This run uses the IHP SG13G2 PDK with a modified .lib file. The gates' delay, capacitance and power values were changed, so the results differ from those of the original IHP SG13G2. The other PDK files (.lef, .gds, wire RC) are unchanged.

[config.mk]
export PLATFORM = ihp-sg13g2
export DESIGN_NAME = fb_rect_fill_flat
export DESIGN_NICKNAME = d
export VERILOG_FILES = /design/src/rtl/fb_rect_fill_if.sv /design/src/rtl/fb_rect_fill.sv /design/src/flat_wrapper.sv
export SDC_FILE = /design/constraint.sdc
export NUM_CORES = 1
export LEC_CHECK = 0
export BUFFER_PORTS_ARGS = -buffer_cell sg13g2_buf_4
export CORE_MARGIN = 35
export CORE_UTILIZATION = 45
export DETAILED_ROUTE_END_ITERATION = 7
export GPL_TIMING_DRIVEN = 1
export LIB_FILES = /design/modified/sg13g2_stdcell_typ_1p20V_25C.lib
export PLACE_DENSITY = 0.74
export SLEW_MARGIN = 20
export SYNTH_ARGS = -nofsm -noshare
export SYNTH_HDL_FRONTEND = slang
export SYNTH_SLANG_ARGS = --single-unit
[constraint.sdc]
create_clock -name clock -period 1.3 [get_ports clock]
set_input_delay 0.13 -clock clock [delete_from_list [all_inputs] [get_ports clock]]
set_output_delay 0.13 -clock clock [all_outputs]
set_load 0.01 [all_outputs]
[src/rtl/fb_rect_fill_if.sv]
// Command and frame-buffer write-port bundle for the rectangle-fill engine.
// master = command source / arbiter side, slave = fill engine side.
interface fb_rect_fill_if #(
    parameter int ADDR_W = 17,
    parameter int PIX_W  = 12
) ();
    logic              cmd_valid;
    logic              cmd_ready;
    logic [8:0]        cmd_x0;
    logic [7:0]        cmd_y0;
    logic [8:0]        cmd_w;
    logic [7:0]        cmd_h;
    logic [PIX_W-1:0]  cmd_color;
    logic              fb_wen;
    logic              fb_grant;
    logic [ADDR_W-1:0] fb_addr;
    logic [PIX_W-1:0]  fb_din;

    modport master (
        output cmd_valid, cmd_x0, cmd_y0, cmd_w, cmd_h, cmd_color, fb_grant,
        input  cmd_ready, fb_wen, fb_addr, fb_din
    );

    modport slave (
        input  cmd_valid, cmd_x0, cmd_y0, cmd_w, cmd_h, cmd_color, fb_grant,
        output cmd_ready, fb_wen, fb_addr, fb_din
    );
endinterface

[src/rtl/fb_rect_fill.sv]
// Solid-colour rectangle fill into a 320x240x12 frame buffer, one pixel per granted cycle.
// Optional macro FB_RECT_FILL_VBLANK_SYNC_EN holds the fill until vertical blank.
module fb_rect_fill #(
    parameter int H_RES  = 320,
    parameter int V_RES  = 240,
    parameter int ADDR_W = 17,
    parameter int PIX_W  = 12
) (
    input  logic          clock,
    input  logic          reset,
    fb_rect_fill_if.slave bus,
    output logic          busy,
    output logic          done_int,
    input  logic          vblank
);

`ifdef FB_RECT_FILL_VBLANK_SYNC_EN
    typedef enum logic [2:0] {IDLE, SETUP, FILL, DONE, WAIT_VBL} state_t;
`else
    typedef enum logic [1:0] {IDLE, SETUP, FILL, DONE} state_t;
    logic unused_vblank;
    assign unused_vblank = vblank;
`endif

    state_t            state_reg;
    logic [8:0]        x0_reg;
    logic [7:0]        y0_reg;
    logic [8:0]        w_reg;
    logic [7:0]        h_reg;
    logic [PIX_W-1:0]  color_reg;
    logic [8:0]        w_eff_reg;
    logic [7:0]        h_eff_reg;
    logic [8:0]        col_reg;
    logic [7:0]        row_reg;
    logic [ADDR_W-1:0] row_base_reg;
    logic [ADDR_W-1:0] fb_addr_reg;
    logic [PIX_W-1:0]  fb_din_reg;
    logic              fb_wen_reg;
    logic              cmd_ready_reg;
    logic              busy_reg;
    logic              done_reg;

    logic [9:0]        x_room_next;
    logic [8:0]        y_room_next;
    logic [8:0]        w_eff_next;
    logic [7:0]        h_eff_next;
    logic [ADDR_W-1:0] base_next;
    logic [ADDR_W-1:0] row_base_next;
    logic              empty_next;
    logic              last_col;
    logic              last_row;

    // Clipping is only meaningful when the origin is on screen; empty_next covers the rest.
    always_comb begin
        x_room_next   = 10'(H_RES) - {1'b0, x0_reg};
        y_room_next   = 9'(V_RES) - {1'b0, y0_reg};
        w_eff_next    = ({1'b0, w_reg} > x_room_next) ? x_room_next[8:0] : w_reg;
        h_eff_next    = ({1'b0, h_reg} > y_room_next) ? y_room_next[7:0] : h_reg;
        base_next     = ADDR_W'(y0_reg) * ADDR_W'(H_RES) + ADDR_W'(x0_reg);
        row_base_next = row_base_reg + ADDR_W'(H_RES);
        empty_next    = ({1'b0, x0_reg} >= 10'(H_RES)) || ({1'b0, y0_reg} >= 9'(V_RES)) ||
                        (w_reg == 9'd0) || (h_reg == 8'd0);
        last_col      = (col_reg == w_eff_reg - 9'd1);
        last_row      = (row_reg == h_eff_reg - 8'd1);
    end

    always_ff @(posedge clock) begin
        if (reset) begin
            state_reg     <= IDLE;
            x0_reg        <= '0;
            y0_reg        <= '0;
            w_reg         <= '0;
            h_reg         <= '0;
            color_reg     <= '0;
            w_eff_reg     <= '0;
            h_eff_reg     <= '0;
            col_reg       <= '0;
            row_reg       <= '0;
            row_base_reg  <= '0;
            fb_addr_reg   <= '0;
            fb_din_reg    <= '0;
            fb_wen_reg    <= 1'b0;
            cmd_ready_reg <= 1'b1;
            busy_reg      <= 1'b0;
            done_reg      <= 1'b0;
        end else begin
            done_reg <= 1'b0;
            case (state_reg)
                IDLE: begin
                    if (bus.cmd_valid) begin
                        x0_reg        <= bus.cmd_x0;
                        y0_reg        <= bus.cmd_y0;
                        w_reg         <= bus.cmd_w;
                        h_reg         <= bus.cmd_h;
                        color_reg     <= bus.cmd_color;
                        cmd_ready_reg <= 1'b0;
                        busy_reg      <= 1'b1;
                        state_reg     <= SETUP;
                    end
                end
                SETUP: begin
                    w_eff_reg    <= w_eff_next;
                    h_eff_reg    <= h_eff_next;
                    row_base_reg <= base_next;
                    col_reg      <= '0;
                    row_reg      <= '0;
                    fb_addr_reg  <= base_next;
                    fb_din_reg   <= color_reg;
                    if (empty_next) begin
                        done_reg  <= 1'b1;
                        busy_reg  <= 1'b0;
                        state_reg <= DONE;
                    end else begin
`ifdef FB_RECT_FILL_VBLANK_SYNC_EN
                        state_reg  <= WAIT_VBL;
`else
                        fb_wen_reg <= 1'b1;
                        state_reg  <= FILL;
`endif
                    end
                end
`ifdef FB_RECT_FILL_VBLANK_SYNC_EN
                WAIT_VBL: begin
                    if (vblank) begin
                        fb_wen_reg <= 1'b1;
                        state_reg  <= FILL;
                    end
                end
`endif
                FILL: begin
                    // Without a grant the current address/data are simply held.
                    if (bus.fb_grant) begin
                        if (last_col) begin
                            if (last_row) begin
                                fb_wen_reg <= 1'b0;
                                done_reg   <= 1'b1;
                                busy_reg   <= 1'b0;
                                state_reg  <= DONE;
                            end else begin
                                col_reg      <= '0;
                                row_reg      <= row_reg + 8'd1;
                                row_base_reg <= row_base_next;
                                fb_addr_reg  <= row_base_next;
                            end
                        end else begin
                            col_reg     <= col_reg + 9'd1;
                            fb_addr_reg <= fb_addr_reg + ADDR_W'(1);
                        end
                    end
                end
                DONE: begin
                    cmd_ready_reg <= 1'b1;
                    state_reg     <= IDLE;
                end
                default: state_reg <= IDLE;
            endcase
        end
    end

    assign bus.cmd_ready = cmd_ready_reg;
    assign bus.fb_wen    = fb_wen_reg;
    assign bus.fb_addr   = fb_addr_reg;
    assign bus.fb_din    = fb_din_reg;
    assign busy          = busy_reg;
    assign done_int      = done_reg;

endmodule

[src/flat_wrapper.sv]
// flat-port wrapper written by rule: the top's interface ports become plain ports
module fb_rect_fill_flat 
#(
    parameter int H_RES  = 320,
    parameter int V_RES  = 240,
    parameter int ADDR_W = 17,
    parameter int PIX_W  = 12
)
  (clock, reset, busy, done_int, vblank, bus_cmd_valid, bus_cmd_x0, bus_cmd_y0, bus_cmd_w, bus_cmd_h, bus_cmd_color, bus_fb_grant, bus_cmd_ready, bus_fb_wen, bus_fb_addr, bus_fb_din);
  fb_rect_fill_if #(.ADDR_W(ADDR_W), .PIX_W(PIX_W)) bus_i ();
  input  logic clock;
  input  logic reset;
  output logic busy;
  output logic done_int;
  input  logic vblank;
  input wire logic [$bits(bus_i.cmd_valid)-1:0] bus_cmd_valid;
  input wire logic [$bits(bus_i.cmd_x0)-1:0] bus_cmd_x0;
  input wire logic [$bits(bus_i.cmd_y0)-1:0] bus_cmd_y0;
  input wire logic [$bits(bus_i.cmd_w)-1:0] bus_cmd_w;
  input wire logic [$bits(bus_i.cmd_h)-1:0] bus_cmd_h;
  input wire logic [$bits(bus_i.cmd_color)-1:0] bus_cmd_color;
  input wire logic [$bits(bus_i.fb_grant)-1:0] bus_fb_grant;
  output wire logic [$bits(bus_i.cmd_ready)-1:0] bus_cmd_ready;
  output wire logic [$bits(bus_i.fb_wen)-1:0] bus_fb_wen;
  output wire logic [$bits(bus_i.fb_addr)-1:0] bus_fb_addr;
  output wire logic [$bits(bus_i.fb_din)-1:0] bus_fb_din;
  assign bus_i.cmd_valid = bus_cmd_valid;
  assign bus_i.cmd_x0 = bus_cmd_x0;
  assign bus_i.cmd_y0 = bus_cmd_y0;
  assign bus_i.cmd_w = bus_cmd_w;
  assign bus_i.cmd_h = bus_cmd_h;
  assign bus_i.cmd_color = bus_cmd_color;
  assign bus_i.fb_grant = bus_fb_grant;
  assign bus_cmd_ready = bus_i.cmd_ready;
  assign bus_fb_wen = bus_i.fb_wen;
  assign bus_fb_addr = bus_i.fb_addr;
  assign bus_fb_din = bus_i.fb_din;
  fb_rect_fill #(.H_RES(H_RES), .V_RES(V_RES), .ADDR_W(ADDR_W), .PIX_W(PIX_W)) u_core (.clock(clock), .reset(reset), .bus(bus_i), .busy(busy), .done_int(done_int), .vblank(vblank));
endmodule
[ihp-sg13g2_excerpts/config.mk]
# From ihp-sg13g2/config.mk (excerpt)
# The design's config.mk overrides what is set with ?=.
export DONT_USE_CELLS += \
sg13g2_lgcp_1 \
sg13g2_sighold \
sg13g2_slgcp_1 \
sg13g2_dfrbp_2
export IO_PLACER_V ?= Metal2
export IO_PLACER_H ?= Metal3
export CORE_MARGIN ?= 17.5
export PLACE_DENSITY ?= 0.65
export MIN_ROUTING_LAYER    ?= Metal2
export MAX_ROUTING_LAYER    ?= Metal5
[ihp-sg13g2_excerpts/tech.lef]
# From ihp-sg13g2/lef/sg13g2_tech.lef (excerpt)
LAYER Metal2
  TYPE ROUTING ;
  DIRECTION VERTICAL ;
  PITCH 0.48 ;
  WIDTH 0.20 ;
END Metal2
LAYER Metal3
  TYPE ROUTING ;
  DIRECTION HORIZONTAL ;
  PITCH 0.42 ;
  WIDTH 0.20 ;
END Metal3
LAYER Metal4
  TYPE ROUTING ;
  DIRECTION VERTICAL ;
  PITCH 0.48 ;
  WIDTH 0.20 ;
END Metal4
LAYER Metal5
  TYPE ROUTING ;
  DIRECTION HORIZONTAL ;
  PITCH 0.42 ;
  WIDTH 0.20 ;
END Metal5
# From ihp-sg13g2/lef/sg13g2_stdcell.lef (excerpt)
SITE CoreSite
  CLASS CORE ;
  SIZE 0.48 BY 3.78 ;
END CoreSite
[ihp-sg13g2_excerpts/setRC.tcl]
# From ihp-sg13g2/setRC.tcl (excerpt)
# kohm/um and pF/um, for estimates until the routed wires are extracted.
set_layer_rc -layer Metal2 -resistance 2.53519E-03 -capacitance 1.69121E-04
set_layer_rc -layer Metal3 -resistance 1.54329E-03 -capacitance 1.82832E-04
set_layer_rc -layer Metal4 -resistance 6.31424E-04 -capacitance 1.66454E-04
set_layer_rc -layer Metal5 -resistance 6.84051E-04 -capacitance 8.57431E-05
set_wire_rc -signal -resistance 2.07259E-03 -capacitance 1.73072E-04
set_wire_rc -clock -resistance 2.48603E-03 -capacitance 1.44812E-04
[ihp-sg13g2_excerpts/modified/cells.lib]
/* Modified .lib (not the original IHP SG13G2 values) */
/* An excerpt, not the whole library; the values are the modified ones that the flow read. It holds,
   for a selection of cell families, the type with the most instances after synthesis (run 1). Some
   cells of the worst setup path after synthesis (run 1) are included. Delay tables are given for
   some arcs of that path, cut to the rows and columns near its slews and loads. Of an arc's
   conditions, only those that set its delay on the path are kept. Further tables are examples, with
   their first few index points only. Everything else is left out. */
/* /design/modified/sg13g2_stdcell_typ_1p20V_25C.lib (modified) */
library (sg13g2_stdcell_typ_1p20V_25C) {
  delay_model : table_lookup;
  capacitive_load_unit (1,pf);
  leakage_power_unit : "1pW";
  time_unit : "1ns";
  voltage_unit : "1V";
  input_threshold_pct_fall : 50;
  input_threshold_pct_rise : 50;
  nom_voltage : 1.2;
  output_threshold_pct_fall : 50;
  output_threshold_pct_rise : 50;
  slew_lower_threshold_pct_fall : 20;
  slew_lower_threshold_pct_rise : 20;
  slew_upper_threshold_pct_fall : 80;
  slew_upper_threshold_pct_rise : 80;
  power_lut_template (POWER_7x7ds1) {
    variable_1 : input_transition_time;
    variable_2 : total_output_net_capacitance;
  }
  lu_table_template (TIMING_DELAY_7x7ds1) {
    variable_1 : input_net_transition;
    variable_2 : total_output_net_capacitance;
  }
  power_lut_template (passive_POWER_7x1ds1) {
    variable_1 : input_transition_time;
  }
  cell (sg13g2_a21oi_1) {
    area : 9.072;
    cell_leakage_power : 91.5816;
    pin (Y) {
      direction : "output";
      function : "!((A1*A2)+B1)";
      internal_power () {
        related_pin : "B1";
        rise_power (POWER_7x7ds1) {
          index_1 ("0.0186, 0.0966");
          index_2 ("0.001, 0.0234, 0.039");
          values ( \
            "0.00229297, 0.00275047, 0.00270826", \
            "0.00223219, 0.00249601, 0.00254512" \
          );
        }
      }
    }
    pin (A1) {
      direction : "input";
      capacitance : 0.00247141;
    }
    pin (A2) {
      direction : "input";
      capacitance : 0.00250058;
    }
    pin (B1) {
      direction : "input";
      capacitance : 0.0023602;
    }
  }
  cell (sg13g2_a21oi_2) {
    area : 14.5152;
    pin (Y) {
      direction : "output";
      function : "!((A1*A2)+B1)";
      timing () {
        related_pin : "A2";
        timing_sense : negative_unate;
        timing_type : combinational;
        cell_rise (TIMING_DELAY_7x7ds1) {
          index_1 ("0.0186, 0.0966, 0.174");
          index_2 ("0.001, 0.0468");
          values ( \
            "0.0341669, 0.124434", \
            "0.0526276, 0.146634", \
            "0.0633385, 0.165283" \
          );
        }
      }
    }
    pin (A1) {
      direction : "input";
      capacitance : 0.00476669;
    }
    pin (A2) {
      direction : "input";
      capacitance : 0.00498583;
    }
    pin (B1) {
      direction : "input";
      capacitance : 0.00462489;
    }
  }
  cell (sg13g2_and3_1) {
    area : 12.7008;
    cell_leakage_power : 181.861;
    pin (X) {
      direction : "output";
      function : "(A*B*C)";
      timing () {
        related_pin : "A";
        timing_sense : positive_unate;
        timing_type : combinational;
        cell_rise (TIMING_DELAY_7x7ds1) {
          index_1 ("0.0186, 0.0966, 0.174");
          index_2 ("0.001, 0.0234, 0.039");
          values ( \
            "0.0557382, 0.102615, 0.129872", \
            "0.075454, 0.122647, 0.150083", \
            "0.0898064, 0.137951, 0.1654" \
          );
        }
      }
    }
    pin (A) {
      direction : "input";
      capacitance : 0.00215536;
    }
    pin (B) {
      direction : "input";
      capacitance : 0.00213725;
    }
    pin (C) {
      direction : "input";
      capacitance : 0.00214411;
    }
  }
  cell (sg13g2_buf_1) {
    area : 7.2576;
    cell_leakage_power : 109.214;
    pin (X) {
      direction : "output";
      function : "A";
    }
    pin (A) {
      direction : "input";
      capacitance : 0.00156174;
    }
  }
  cell (sg13g2_buf_8) {
    area : 23.5872;
    pin (X) {
      direction : "output";
      function : "A";
      timing () {
        related_pin : "A";
        timing_sense : positive_unate;
        timing_type : combinational;
        cell_fall (TIMING_DELAY_7x7ds1) {
          index_1 ("0.0186, 0.0966");
          index_2 ("0.001, 0.1872");
          values ( \
            "0.0491718, 0.100296", \
            "0.0781544, 0.130222" \
          );
        }
      }
    }
    pin (A) {
      direction : "input";
      capacitance : 0.00591039;
    }
  }
  cell (sg13g2_dfrbpq_1) {
    area : 48.9888;
    cell_leakage_power : 387.992;
    pin (Q) {
      direction : "output";
      function : "IQ";
      timing () {
        related_pin : "CLK";
        timing_sense : non_unate;
        timing_type : rising_edge;
        cell_fall (TIMING_DELAY_7x7ds1) {
          index_1 ("0.0186, 0.0966");
          index_2 ("0.001, 0.0234");
          values ( \
            "0.0941138, 0.127562", \
            "0.117055, 0.15058" \
          );
        }
      }
    }
    pin (CLK) {
      direction : "input";
      capacitance : 0.00210496;
      internal_power () {
        rise_power (passive_POWER_7x1ds1) {
          index_1 ("0.0186, 0.0966, 0.174");
          values ( \
            "0.0106049, 0.0102341, 0.0102594" \
          );
        }
      }
    }
    pin (D) {
      direction : "input";
      capacitance : 0.00107891;
    }
    pin (RESET_B) {
      direction : "input";
      capacitance : 0.00386586;
    }
    ff (IQ,IQN) {
      clear : "RESET_B'";
      clocked_on : "CLK";
      next_state : "D";
    }
  }
  cell (sg13g2_inv_1) {
    area : 5.4432;
    cell_leakage_power : 67.4134;
    pin (Y) {
      direction : "output";
      function : "!(A)";
      timing () {
        related_pin : "A";
        timing_sense : negative_unate;
        timing_type : combinational;
        cell_rise (TIMING_DELAY_7x7ds1) {
          index_1 ("0.0186, 0.0966");
          index_2 ("0.001, 0.0234");
          values ( \
            "0.0123388, 0.0509381", \
            "0.0239, 0.0764274" \
          );
        }
      }
    }
    pin (A) {
      direction : "input";
      capacitance : 0.00252336;
    }
  }
  cell (sg13g2_mux2_1) {
    area : 18.144;
    cell_leakage_power : 192.144;
    pin (X) {
      direction : "output";
      function : "(!S*A0)+(S*A1)";
      timing () {
        related_pin : "S";
        timing_sense : positive_unate;
        timing_type : combinational;
        when : "(!A0 * A1)";
        cell_fall (TIMING_DELAY_7x7ds1) {
          index_1 ("0.0186, 0.0966");
          index_2 ("0.001, 0.0234");
          values ( \
            "0.0703502, 0.113167", \
            "0.090168, 0.133133" \
          );
        }
      }
    }
    pin (A0) {
      direction : "input";
      capacitance : 0.00230786;
    }
    pin (A1) {
      direction : "input";
      capacitance : 0.00239423;
    }
    pin (S) {
      direction : "input";
      capacitance : 0.00419176;
    }
  }
  cell (sg13g2_nand2_1) {
    area : 7.2576;
    cell_leakage_power : 101.557;
    pin (Y) {
      direction : "output";
      function : "!(A*B)";
      internal_power () {
        related_pin : "B";
        rise_power (POWER_7x7ds1) {
          index_1 ("0.0186, 0.0966, 0.174");
          index_2 ("0.001, 0.0234, 0.039");
          values ( \
            "0.00266623, 0.00286789, 0.00283415", \
            "0.00245771, 0.00268182, 0.00268893", \
            "0.00261673, 0.00259753, 0.00264826" \
          );
        }
      }
    }
    pin (A) {
      direction : "input";
      capacitance : 0.00196243;
    }
    pin (B) {
      direction : "input";
      capacitance : 0.00202512;
    }
  }
  cell (sg13g2_nand3_1) {
    area : 9.072;
    pin (Y) {
      direction : "output";
      function : "!(A*B*C)";
      timing () {
        related_pin : "C";
        timing_sense : negative_unate;
        timing_type : combinational;
        cell_fall (TIMING_DELAY_7x7ds1) {
          index_1 ("0.0186, 0.0966");
          index_2 ("0.001, 0.0234");
          values ( \
            "0.0582941, 0.196363", \
            "0.0845508, 0.228238" \
          );
        }
      }
    }
    pin (A) {
      direction : "input";
      capacitance : 0.00195824;
    }
    pin (B) {
      direction : "input";
      capacitance : 0.00204645;
    }
    pin (C) {
      direction : "input";
      capacitance : 0.00202584;
    }
  }
  cell (sg13g2_nor2_1) {
    area : 7.2576;
    cell_leakage_power : 79.6066;
    pin (Y) {
      direction : "output";
      function : "!(A+B)";
    }
    pin (A) {
      direction : "input";
      capacitance : 0.00297987;
    }
    pin (B) {
      direction : "input";
      capacitance : 0.00286068;
    }
  }
  cell (sg13g2_nor4_2) {
    area : 21.7728;
    pin (Y) {
      direction : "output";
      function : "!(A+B+C+D)";
      timing () {
        related_pin : "C";
        timing_sense : negative_unate;
        timing_type : combinational;
        cell_rise (TIMING_DELAY_7x7ds1) {
          index_1 ("0.0186, 0.0966, 0.174");
          index_2 ("0.001, 0.0468, 0.078");
          values ( \
            "0.0677023, 0.271214, 0.407702", \
            "0.0852221, 0.290545, 0.427445", \
            "0.0969992, 0.308519, 0.445595" \
          );
        }
      }
    }
    pin (A) {
      direction : "input";
      capacitance : 0.0056437;
    }
    pin (B) {
      direction : "input";
      capacitance : 0.00560282;
    }
    pin (C) {
      direction : "input";
      capacitance : 0.00555862;
    }
    pin (D) {
      direction : "input";
      capacitance : 0.00542329;
    }
  }
  cell (sg13g2_o21ai_1) {
    area : 9.072;
    cell_leakage_power : 107.644;
    pin (Y) {
      direction : "output";
      function : "!((A1+A2)*B1)";
      timing () {
        related_pin : "A1";
        timing_sense : negative_unate;
        timing_type : combinational;
        cell_rise (TIMING_DELAY_7x7ds1) {
          index_1 ("0.0186, 0.0966");
          index_2 ("0.001, 0.0234");
          values ( \
            "0.0481259, 0.161011", \
            "0.0686508, 0.184343" \
          );
        }
      }
    }
    pin (A1) {
      direction : "input";
      capacitance : 0.00236009;
    }
    pin (A2) {
      direction : "input";
      capacitance : 0.00233842;
    }
    pin (B1) {
      direction : "input";
      capacitance : 0.00224674;
    }
  }
  cell (sg13g2_or2_1) {
    area : 9.072;
    cell_leakage_power : 93.0649;
    pin (X) {
      direction : "output";
      function : "(A+B)";
    }
    pin (A) {
      direction : "input";
      capacitance : 0.001975;
    }
    pin (B) {
      direction : "input";
      capacitance : 0.0018377;
    }
  }
  cell (sg13g2_or3_1) {
    area : 12.7008;
    pin (X) {
      direction : "output";
      function : "(A+B+C)";
      timing () {
        related_pin : "A";
        timing_sense : positive_unate;
        timing_type : combinational;
        cell_fall (TIMING_DELAY_7x7ds1) {
          index_1 ("0.0186, 0.0966");
          index_2 ("0.001, 0.0234");
          values ( \
            "0.0837679, 0.130983", \
            "0.100783, 0.148095" \
          );
        }
      }
    }
    pin (A) {
      direction : "input";
      capacitance : 0.00207538;
    }
    pin (B) {
      direction : "input";
      capacitance : 0.0020221;
    }
    pin (C) {
      direction : "input";
      capacitance : 0.00192246;
    }
  }
  cell (sg13g2_tiehi) {
    area : 7.2576;
    cell_leakage_power : 47.0335;
    pin (L_HI) {
      direction : "output";
      function : "1";
    }
  }
  cell (sg13g2_xnor2_1) {
    area : 14.5152;
    cell_leakage_power : 167.5;
    pin (Y) {
      direction : "output";
      function : "!(A^B)";
      timing () {
        related_pin : "A";
        timing_sense : non_unate;
        timing_type : combinational;
        cell_rise (TIMING_DELAY_7x7ds1) {
          index_1 ("0.0186, 0.0966");
          index_2 ("0.001, 0.0234, 0.039");
          values ( \
            "0.0326377, 0.111849, 0.165808", \
            "0.0491627, 0.13115, 0.185327" \
          );
        }
      }
    }
    pin (A) {
      direction : "input";
      capacitance : 0.00393525;
    }
    pin (B) {
      direction : "input";
      capacitance : 0.00356182;
    }
  }
}
(results with the modified .lib)
# The excerpt's cells in the synthesized netlist (run 1)
# cell_type count area_um2
set synth_cells_by_type {}
lappend synth_cells_by_type {nand2_1 199 1444.3}
lappend synth_cells_by_type {a21oi_1 142 1288.2}
lappend synth_cells_by_type {dfrbpq_1 132 6466.5}
lappend synth_cells_by_type {buf_1 96 696.7}
lappend synth_cells_by_type {o21ai_1 85 771.1}
lappend synth_cells_by_type {nor2_1 70 508.0}
lappend synth_cells_by_type {inv_1 53 288.5}
lappend synth_cells_by_type {xnor2_1 51 740.3}
lappend synth_cells_by_type {nand3_1 34 308.4}
lappend synth_cells_by_type {mux2_1 17 308.4}
lappend synth_cells_by_type {or2_1 17 154.2}
lappend synth_cells_by_type {and3_1 14 177.8}
lappend synth_cells_by_type {or3_1 10 127.0}
lappend synth_cells_by_type {buf_8 5 117.9}
lappend synth_cells_by_type {nor4_2 5 108.9}
lappend synth_cells_by_type {a21oi_2 3 43.5}
lappend synth_cells_by_type {tiehi 1 7.3}
lappend synth_cells_by_type {{types not in the excerpt (19)} 274 3189.5}
lappend synth_cells_by_type {total 1208 16746.7}

# Slew, load and delay along the worst setup path after synthesis (run 1)
# Ideal clock, no wire load.
dict set report synth_path_start {
  path_kind {reg2reg}
  launch_clock_arrival_ns 0.0000
}
# cell_type pins edge_in_out input_transition_ns load_pF arc_delay_ns
set synth_path_arcs {}
lappend synth_path_arcs {dfrbpq_1 {CLK -> Q} {rise -> fall} 0.0000 0.0058 0.0958}
lappend synth_path_arcs {buf_8 {A -> X} {fall -> fall} 0.0173 0.0170 0.0531}
lappend synth_path_arcs {or3_1 {A -> X} {fall -> fall} 0.0171 0.0076 0.0973}
lappend synth_path_arcs {or4_1 {C -> X} {fall -> fall} 0.0302 0.0042 0.1148}
lappend synth_path_arcs {mux2_1 {S -> X} {fall -> fall} 0.0288 0.0075 0.0854}
lappend synth_path_arcs {nor4_2 {C -> Y} {fall -> rise} 0.0315 0.0060 0.0929}
lappend synth_path_arcs {buf_8 {A -> X} {rise -> rise} 0.0845 0.0196 0.0742}
lappend synth_path_arcs {nand3_1 {C -> Y} {rise -> fall} 0.0206 0.0067 0.0942}
lappend synth_path_arcs {a21oi_2 {A2 -> Y} {fall -> rise} 0.0894 0.0060 0.0612}
lappend synth_path_arcs {buf_8 {A -> X} {rise -> rise} 0.0379 0.0411 0.0631}
lappend synth_path_arcs {buf_16 {A -> X} {rise -> rise} 0.0269 0.0285 0.0510}
lappend synth_path_arcs {a21oi_2 {A2 -> Y} {rise -> fall} 0.0168 0.0024 0.0288}
lappend synth_path_arcs {a221oi_1 {B1 -> Y} {fall -> rise} 0.0237 0.0011 0.0655}
dict set report synth_capture {
  arrival_ns 0.9774
  required_ns 1.2220
  setup_slack_ns 0.2445
}

(results with the modified .lib)
==> results of run 1 <==
## worst max-delay path, stage by stage (launching register included)
cell and delay [ns]:
dfrbpq_1 0.13, nor4_2 0.18, and4_1 0.12, a221oi_1 0.03, nor4_2 0.14, nand3_1 0.15
a21oi_2 0.12, buf_1 0.12, a21oi_1 0.04, a221oi_1 0.10
## cells by family (layout without fill, tap and decap cells)
logic type      after synthesis  after routing
mux                          17             17
other cells                   1            132
simple gates                502            502
xor+xnor                     68             68
compound gates              290            290
flops                       132            132
buf+inv                     198            338
## cells in the mapped netlist, types with 19 or more instances
cell | n | area, um2
a21oi_1 | 142 | 1290
a221oi_1 | 37 | 537
buf_1 | 96 | 697
buf_2 | 32 | 290
dfrbpq_1 | 132 | 6470
inv_1 | 53 | 288
nand2_1 | 199 | 1440
nand3_1 | 34 | 308
nand4_1 | 19 | 207
nor2_1 | 70 | 508
nor2b_1 | 27 | 245
nor3_1 | 34 | 308
o21ai_1 | 85 | 771
xnor2_1 | 51 | 740
## metal layers
| metal | track usage (%) | vias to the layer above |
|---|---|---|
| Metal5 | 0 | - |
| Metal4 | 0 | 0 |
| Metal3 | 11.2 | 190 |
| Metal2 | 15.7 | 3881 |
| Metal1 | - | 4603 |
## cell usage in the layout (no fill, tap or decap), types with 27 or more instances in the layout
| cell type | netlist | final |
|---|---|---|
| dlygate4sd3_1 | 0 | 33 |
| nor3_1 | 34 | 34 |
| nand2_1 | 199 | 199 |
| inv_1 | 53 | 57 |
| a221oi_1 | 37 | 37 |
| nand3_1 | 34 | 34 |
| dfrbpq_1 | 132 | 132 |
| buf_8 | 5 | 33 |
| a21oi_1 | 142 | 142 |
| o21ai_1 | 85 | 85 |
| buf_1 | 96 | 109 |
| nor2b_1 | 27 | 27 |
| nor2_1 | 70 | 70 |
| tiehi | 1 | 132 |
| buf_4 | 10 | 82 |
| xnor2_1 | 51 | 51 |
## power by group through the flow
stage | Combinational, mW | Clock, mW | Sequential [mW]
after detailed placement | 1.84 | 0 | 5.87
after global placement | 1.79 | 0 | 5.86
after CTS | 1.90 | 4.95 | 5.84
after floorplan | 1.43 | 0 | 5.76
after global routing | 2.17 | 5.15 | 5.87
final | 1.94 | 4.89 | 5.84
## stage by stage
stage | std cells | setup slack [ns] | utilization (%) | hold WS (ns) | TNS, ns
5_1_grt | 1479 | -0.0186 | 56.3 | 0.00945 | -0.0793
3_5_place_dp | 1388 | 0.0595 | 50.5 | 0.173 | 0
2_1_floorplan | 1339 | 0.245 | - | 0.159 | 0
3_3_place_gp | 1388 | 0.112 | 50.5 | 0.167 | 0
6_report | 1479 | 0.0874 | 56.3 | 0.0187 | 0
4_1_cts | 1466 | 0.0537 | 55.8 | 0.000309 | 0
## repair_timing
action / CTS / global route
setup buffers: 0 / 5
hold buffers: 25 / 8
endpoints found under the hold margin: 25 / 8
endpoints found under the setup margin: 0 / 13
resized for setup: 0 / 2
## final cells by class
type / instances / area, um2
Clock buffer: 49 / 1500
Clock inverter: 4 / 21.8
Fill cell: 2005 / 15900
Inverter: 53 / 288
Multi-Input combinational cell: 877 / 8650
Sequential cell: 132 / 6470
Tie cell: 132 / 958
Timing Repair Buffer: 232 / 2590
## worst max path at each step
stage                        startpoint                     end  slack (ns)  cells after the start
floorplan           u_core.w_eff_reg[0]   u_core.bus.fb_addr[0]        0.24                     12
global placement    u_core.h_eff_reg[0]   u_core.bus.fb_addr[8]        0.11                      9
detailed placement  u_core.w_eff_reg[0]       u_core.col_reg[5]        0.06                     10
CTS                 u_core.h_eff_reg[0]   u_core.bus.fb_addr[8]        0.05                      9
global route        u_core.w_eff_reg[1]       u_core.col_reg[3]       -0.02                     10
finish              u_core.h_eff_reg[1]  u_core.bus.fb_addr[13]        0.09                      9
==> run_results.csv, run 1 <==
group,metric,value,unit
power_and_ir_drop,switching_share,19.0,%
finish,drive_gt1_share,10.6,%
yosys,syn_inst,1208,
sta,finalWorstPathRequiredPeriod,1.21,ns
yosys,synth_area_per_cell,13.9,um2
yosys,synthSimpleGateAreaFrac,26.4,%
yosys,synth-xor-area-share,5.89,%
placement,port_buffers,82,
sta,max-slew-margin-rel,85.5,%
worst_setup_path,worstSetupStartpointType,"flip-flop",
routing,wl_per_cell,23.5,um
worst_setup_path,r2r_end,"u_core.bus.fb_addr[13]",
worst_setup_path,r2r-start,"u_core.h_eff_reg[1]",
global_route,antenna_found_initial,0,
clock_network,clock_sinks,132,
flow_run,cap_violations,0,
power_and_ir_drop,p_clk_share,38.6,%
routing,drc,0,
power_and_ir_drop,switching_power,2.41,mW
sta,max_freq,825,MHz
global_route,grt_pass1_vias,8903,
yosys,synth_comb_area_leader,"simple AND/OR/NAND/NOR gates",
worst_setup_path,end_kind,"flip-flop",
global_route,grt_pass1_wl,55400,um
routing,dr_total_vias,8674,
worst_hold_path,hold_depth,3,
run_status,violations,"fanout limit",
sta,rsz0062_at_grt,"true",
yosys,synthMuxAreaShare,1.84,%
power_and_ir_drop,p_per_area,618,nW/um2
global_route,grt-ovfl-total,0,
yosys,synth_compound_area_share,17.4,%
routing,wl_metal4,1070,um
routing,ant_nets,0,
yosys,ys_ff_latch,132,
clock_network,max-clock-path-buffers,3,
clock_network,clockRootBuffer,"buf_8",
power_and_ir_drop,ir_drop,18300,uV
yosys,seq_area_frac_synth,38.6,%
placement,placed_cell_area,18400,um2
yosys,syn_area,16700,um2
worst_setup_path,r2r_cells,9,
yosys,synth_cell_types,36,
worst_setup_path,crit_type,"reg2reg",
floorplan,std_cell_rows,50,
sta,period_share,93.3,%
floorplan,fp.dieH,263,um
yosys,yosysWarnings,1,
sta,final_max_slew_viol_count,0,
run_status,outcome,"complete, but fails checks",
floorplan,core,36400,um2
worst_setup_path,r2r_slack,0.09,ns
routing,drt_iter0_drc,466,
finish,num-nets-final,1528,
worst_setup_path,crit_arrival,1.37,ns
floorplan,die_width,263,um
power_and_ir_drop,p_comb_share,15.3,%
sta,final-hold-violation-count,0,
placement,routabilityCongestion,0.506,
clock_network,insertion_delay,0.25,ns
worst_hold_path,holdPathEnd,"u_core.y0_reg[6]",
sta,drv_fanout,1,
sta,tightest_slew,0.364,ns
sta,setup_viol,0,
power_and_ir_drop,seqPwrFrac,46.1,%
floorplan,die_area,69100,um2
finish,antennaDiodeCount,0,
routing,detail_route.wirelength,34800,um
clock_network,cts_buffers,49,
floorplan,nWellTaps,0,
power_and_ir_drop,total_power,12.7,mW
routing,wl_metal3,16100,um
clock_network,htreeDepth,5,
clock_network,cts.reportedPaths.clkPinSlew,0.02,ns
yosys,synth_flop_cell,"dfrbpq_1",
routing,wl_metal2,17600,um
worst_hold_path,min-delay-start,"bus_cmd_y0[6]",
finish,syn_to_final_growth,22.3,%
routing,highest_layer,"Metal4",
global_route,track_usage,6.63,%
placement,dp_hpwl,26800,um
routing,firstDrtPassIters,4,
floorplan,start_util,46.0,%
power_and_ir_drop,p_int,10.3,mW
power_and_ir_drop,p_leak,934,nW
sta,skew,0.0157,ns
clock_network,tritoncts,"done",
worst_hold_path,hp-class,"in2reg",
worst_setup_path,cp.required,1.45,ns
finish,finalInstanceArea,20500,um2
global_route,grt_max_degree,17,
floorplan,ios,84,
worst_setup_path,critPathMaxFanout,8,
routing,vias_per_cell,5.86,
No activity file was read; power rests on OpenSTA's default activity.
==> inputs of run 2 (changes only) <==
--- a/config.mk
+++ b/config.mk
@@ -6,12 +6,12 @@
 export NUM_CORES = 1
 export LEC_CHECK = 0
 export BUFFER_PORTS_ARGS = -buffer_cell sg13g2_buf_4
-export CORE_MARGIN = 35
-export CORE_UTILIZATION = 45
+export CORE_MARGIN = 20
+export CORE_UTILIZATION = 61
 export DETAILED_ROUTE_END_ITERATION = 7
 export GPL_TIMING_DRIVEN = 1
 export LIB_FILES = /design/modified/sg13g2_stdcell_typ_1p20V_25C.lib
-export PLACE_DENSITY = 0.74
+export PLACE_DENSITY = 0.93
 export SLEW_MARGIN = 20
 export SYNTH_ARGS = -nofsm -noshare
 export SYNTH_HDL_FRONTEND = slang
(results with the modified .lib)
==> run_results.csv, run 2 (same netlist as run 1, synthesis figures left out) <==
group,metric,value,unit
sta,setup_viol,0,
floorplan,std_cell_rows,43,
floorplan,start_util,62.4,%
clock_network,max-clock-path-buffers,3,
worst_setup_path,crit_path_cell_trace,"nor4_2 > xnor2_1 > a221oi_1 > nor4_2 > nand3_1 > buf_1 > buf_1 > buf_1 > buf_1 > buf_1 > or2_1 > a221oi_1",
worst_setup_path,worstSetupStartpointType,"flip-flop",
floorplan,die_area,42300,um2
placement,routabilityCongestion,0.534,
clock_network,clock_sinks,132,
routing,dr_total_vias,9281,
worst_hold_path,hp-class,"in2reg",
sta,tightest_slew,0.400,ns
routing,drc,0,
power_and_ir_drop,ir_drop,11700,uV
routing,wl_per_cell,24.6,um
routing,drt_iter0_drc,706,
finish,drive_gt1_share,11.1,%
clock_network,tritoncts,"done",
global_route,track_usage,11.1,%
finish,finalInstanceArea,20300,um2
finish,final_common_cell,"nand2_1",
placement,dp_hpwl,26100,um
power_and_ir_drop,p_per_area,629,nW/um2
placement,placed_cell_area,18400,um2
worst_setup_path,r2r-start,"u_core.h_eff_reg[0]",
sta,drv_fanout,1,
finish,num-nets-final,1518,
floorplan,fp.dieH,206,um
floorplan,core,26800,um2
worst_hold_path,holdPathEnd,"u_core.y0_reg[0]",
global_route,grt_pass1_vias,8794,
floorplan,nWellTaps,0,
clock_network,cts_buffers,49,
finish,antennaDiodeCount,0,
global_route,grt-ovfl-total,0,
sta,rsz0062_at_grt,"true",
worst_setup_path,crit_arrival,1.44,ns
worst_setup_path,crit_type,"reg2reg",
worst_setup_path,r2r_slack,0.02,ns
sta,max-slew-margin-rel,84.0,%
sta,max_freq,780,MHz
worst_setup_path,max_stage_delay,0.16,ns
worst_hold_path,hold_depth,3,
clock_network,insertion_delay,0.24,ns
sta,skew,0.00651,ns
sta,final-hold-violation-count,0,
worst_setup_path,critPathMaxFanout,7,
worst_setup_path,cp.required,1.46,ns
sta,finalWorstPathRequiredPeriod,1.28,ns
clock_network,cts.reportedPaths.clkPinSlew,0.02,ns
routing,vias_per_cell,6.32,
global_route,grt_pass1_wl,56000,um
routing,detail_route.wirelength,36100,um
worst_setup_path,cp_slowest_cell,"nand3_1",
global_route,grt_max_degree,17,
worst_setup_path,r2r_end,"u_core.done_int",
run_status,violations,"fanout limit",
finish,finish.utilization,75.5,%
run_status,outcome,"complete, but fails checks",
finish,syn_to_final_growth,21.0,%
finish,layout_common_cells,"199 x nand2_1, 142 x a21oi_1, 132 x dfrbpq_1, 132 x tiehi, 113 x buf_1",
routing,firstDrtPassIters,5,
sta,period_share,98.7,%
finish,fillers,1108,
worst_setup_path,end_kind,"flip-flop",
clock_network,clockRootBuffer,"buf_8",
flow_run,cap_violations,0,
floorplan,die_width,206,um
routing,ant_nets,0,
floorplan,ios,84,
clock_network,htreeDepth,5,
sta,final_max_slew_viol_count,0,
worst_setup_path,r2r_cells,12,
worst_hold_path,min-delay-start,"bus_cmd_y0[0]",
placement,port_buffers,82,
power_and_ir_drop,p_leak,486,nW
worst_setup_path,cpMostUsedCell,"buf_1",
global_route,antenna_found_initial,0,
## run 2: report_power, final
group          total (mW)  internal [mW]  switching, mW
Clock                4.92           3.67           1.25
Sequential           5.85           5.66          0.188
Combinational        1.98          0.916           1.06
Total                12.7           10.2           2.50
## run 2: critical path: cells and delay by family, from the launching register on
family	cells	cell delay [ns]
AO/OA/AOI/OAI	2	0.17
XOR/XNOR	1	0.07
buffers and inverters	5	0.28
flip-flops	1	0.14
AND/OR/NAND/NOR	4	0.54
## run 2: cell type report
| class | instances | area, um2 | area share, % |
|---|---|---|---|
| Inverter | 53 | 288 | 1.42 |
| Tie cell | 132 | 958 | 4.73 |
| Clock buffer | 49 | 1500 | 7.42 |
| Clock inverter | 4 | 21.8 | 0.107 |
| Multi-Input combinational cell | 877 | 8660 | 42.7 |
| Timing Repair Buffer | 222 | 2360 | 11.7 |
| Sequential cell | 132 | 6470 | 31.9 |
## run 2: how the worst max path moves through the flow
stage                     slack (ns)           startpoint                    end  cells past startpoint
final                           0.02  u_core.h_eff_reg[0]        u_core.done_int                     12
after floorplan                 0.24  u_core.w_eff_reg[0]  u_core.bus.fb_addr[0]                     12
after global routing           -0.06  u_core.h_eff_reg[0]        u_core.done_int                     12
after detailed placement        0.06  u_core.h_eff_reg[1]      u_core.col_reg[1]                     10
after global placement          0.11  u_core.h_eff_reg[0]      u_core.col_reg[1]                     10
after CTS                       0.06  u_core.h_eff_reg[1]      u_core.col_reg[2]                     10
## run 2: routing by layer
layer	wire length, um	vias up	track usage [%]	part of all wire (%)
Metal1	-	4584	-	-
Metal2	18000	4174	28.3	50
Metal3	15000	509	16.6	42
Metal4	2990	14	0.893	8.3
Metal5	91	-	0.00829	0.25
## run 2: stage by stage
step / hold WS, ns / total power, mW / TNS, ns / instances / setup slack [ns]
2_1_floorplan: 0.159 / 7.20 / 0 / 1339 / 0.245
3_3_place_gp: 0.168 / 7.61 / 0 / 1389 / 0.110
3_5_place_dp: 0.177 / 7.70 / 0 / 1389 / 0.0591
4_1_cts: 0.000671 / 12.6 / 0 / 1448 / 0.0581
5_1_grt: -0.00335 / 13.2 / -0.189 / 1469 / -0.0630
6_report: 0.00891 / 12.7 / 0 / 1469 / 0.0173
## run 2: repair_timing
action,CTS,global route
setup buffers,0,12
setup endpoints to repair,0,22
resized for setup,0,4
hold buffers,6,9
endpoints found under the hold margin,6,9
==> inputs of run 3 (changes only) <==
--- a/config.mk
+++ b/config.mk
@@ -9,7 +9,7 @@
 export CORE_MARGIN = 20
 export CORE_UTILIZATION = 61
 export DETAILED_ROUTE_END_ITERATION = 7
-export GPL_TIMING_DRIVEN = 1
+export GPL_TIMING_DRIVEN = 0
 export LIB_FILES = /design/modified/sg13g2_stdcell_typ_1p20V_25C.lib
 export PLACE_DENSITY = 0.93
 export SLEW_MARGIN = 20
(results with the modified .lib)
==> run_results.csv, run 3 (same netlist as run 1, synthesis figures left out) <==
group,metric,value,unit
power_and_ir_drop,ir_drop,17400,uV
finish,final_common_cell,"nand2_1",
placement,dp_slack,-0.0987,ns
global_route,grt-ovfl-total,0,
sta,hold_slack,0.0114,ns
finish,antennaDiodeCount,0,
global_route,antenna_found_initial,0,
sta,max-slew-margin-rel,89.9,%
floorplan,core,26800,um2
sta,tightest_slew,0.254,ns
worst_setup_path,max_stage_delay,0.16,ns
placement,dp_hpwl,31600,um
clock_network,max-clock-path-buffers,3,
clock_network,cts_buffers,49,
floorplan,std_cell_rows,43,
global_route,grt.busiest_layer,"Metal2",
worst_setup_path,critPathMaxFanout,8,
routing,drc,0,
global_route,grt_pass1_wl,65700,um
power_and_ir_drop,p_leak,453,nW
sta,final-hold-violation-count,0,
floorplan,die_area,42300,um2
sta,max_freq,742,MHz
placement,port_buffers,82,
clock_network,insertion_delay,0.25,ns
worst_setup_path,r2r_slack,-0.05,ns
routing,vias_per_cell,6.74,
power_and_ir_drop,switching_power,2.78,mW
clock_network,cts.reportedPaths.clkPinSlew,0.02,ns
global_route,grt_use_metal3,19.6,%
worst_setup_path,worstSetupStartpointType,"flip-flop",
floorplan,nWellTaps,0,
worst_setup_path,cp.required,1.47,ns
worst_setup_path,end_kind,"flip-flop",
floorplan,ios,84,
clock_network,htreeDepth,5,
routing,drt_iter0_drc,909,
sta,skew,0.0101,ns
placement,routabilityCongestion,0.523,
worst_setup_path,crit_path_cell_trace,"buf_1 > buf_1 > inv_1 > nor2_2 > buf_1 > buf_1 > buf_1 > buf_1 > nand2_1 > a21oi_1",
sta,setup_viol,9,
sta,period_share,104,%
routing,dr_total_vias,10634,
worst_hold_path,hp-class,"in2reg",
worst_setup_path,cp-endpoint,"u_core.bus.fb_din[5]",
placement,place_inst,1488,
sta,finalWorstPathRequiredPeriod,1.35,ns
global_route,grt_max_degree,17,
power_and_ir_drop,p_int,10.5,mW
worst_setup_path,crit_arrival,1.52,ns
worst_setup_path,crit_type,"reg2reg",
finish,num-nets-final,1626,
finish,finish.utilization,80.4,%
routing,detail_route.wirelength,47500,um
floorplan,fp.dieH,206,um
worst_setup_path,cp_slowest_cell,"buf_1",
sta,final_max_slew_viol_count,0,
finish,syn_to_final_growth,28.9,%
finish,layout_common_cells,"198 x nand2_1, 151 x buf_1, 142 x a21oi_1, 132 x tiehi, 131 x dfrbpq_1",
worst_setup_path,r2r_cells,10,
run_status,outcome,"complete, but fails checks",
worst_setup_path,r2r-start,"u_core.state_reg[0]",
routing,firstDrtPassIters,5,
clock_network,tritoncts,"done",
finish,finalNonFillerCells,1577,
power_and_ir_drop,p_per_area,615,nW/um2
sta,timing.setup.tns,-0.139,ns
power_and_ir_drop,switching_share,21.0,%
global_route,grt_pass1_vias,9504,
sta,layout_setup_ws,-0.0483,ns
power_and_ir_drop,seqPwrFrac,43.4,%
sta,drv_fanout,1,
routing,ant_nets,0,
power_and_ir_drop,p_clk_share,37.2,%
worst_setup_path,r2r_end,"u_core.bus.fb_din[5]",
floorplan,die_width,206,um
routing,wl_per_cell,30.2,um
floorplan,start_util,62.4,%
worst_setup_path,cpMostUsedCell,"buf_1",
global_route,track_usage,13.5,%
finish,fillers,977,
worst_setup_path,crit_start,"u_core.state_reg[0]",
clock_network,clockRootBuffer,"buf_8",
power_and_ir_drop,p_comb_share,19.4,%
finish,drive_gt1_share,14.7,%
global_route,grt_use_metal2,35.1,%
flow_run,cap_violations,0,
global_route,metal4_usage,1.14,%
clock_network,clock_sinks,132,
run_status,violations,"fanout limit, setup timing",
==> run 3: cell count changes in the layout (fill, tap and decap cells not counted), sizes merged <==
cell	delta
buf	+101
dlygate4sd3	+7
==> run 3: metrics by stage <==
stage / power, mW / area (um2)
6_report: 13.3 / 21600
5_1_grt: 13.6 / 21600
4_1_cts: 12.9 / 21100
3_5_place_dp: 7.98 / 19400
3_3_place_gp: 7.79 / 18900
2_1_floorplan: 7.20 / 17700
==> run 3: layer usage <==
metal   wire length [um]  vias to the layer above  share of wire [%]
Metal5               364                        -               0.77
Metal4              6910                       32                 15
Metal3             18500                      962                 39
Metal2             21800                     4848                 46
Metal1                 -                     4792                  -
==> run 3: cell type report <==
class                   instances  area [um2]  area share, %
clock inverters                 4        21.8          0.101
inverters                      53         288           1.34
tie cells                     132         958           4.44
repair buffers                188        2300           10.7
flip-flops and latches        132        6470           30.0
plain buffers                 142        1330           6.18
multi-input cells             877        8700           40.3
clock buffers                  49        1500           6.97
==> run 3: worst min path at each step <==
stage	start	to	slack (ns)	cells after the start
CTS	bus_cmd_x0[5]	u_core.x0_reg[5]	0.00007	3
detailed placement	u_core.row_base_reg[13]	u_core.row_base_reg[13]	0.17	2
finish	bus_cmd_y0[6]	u_core.y0_reg[6]	0.01	3
global placement	u_core.row_base_reg[13]	u_core.row_base_reg[13]	0.17	2
global route	bus_cmd_color[3]	u_core.color_reg[3]	-0.01	3
floorplan	u_core.row_base_reg[13]	u_core.row_base_reg[13]	0.16	2
==> run 3: power by group through the flow <==
stage	registers [mW]	logic [mW]	clock network (mW)
global route	5.77	2.75	5.10
finish	5.76	2.57	4.94
global placement	5.76	2.03	0
floorplan	5.76	1.43	0
CTS	5.74	2.29	4.89
detailed placement	5.77	2.21	0
==> run 3: worst max-delay path: cells and delay by family, from the launching register on <==
kind                   cells  cell delay [ns]
buffers and inverters      7             0.86
and+or+nand+nor            2             0.25
DFF                        1             0.11
AOI/OAI and AO/OA          1             0.05
==> run 3: timing repair <==
item / 4_1_cts / 5_1_grt
pin swaps: 1 / 15
endpoints found under the hold margin: 7 / 15
hold buffers: 7 / 15
endpoints found under the setup margin: 30 / 44
resized for setup: 9 / 39
setup buffers: 3 / 13
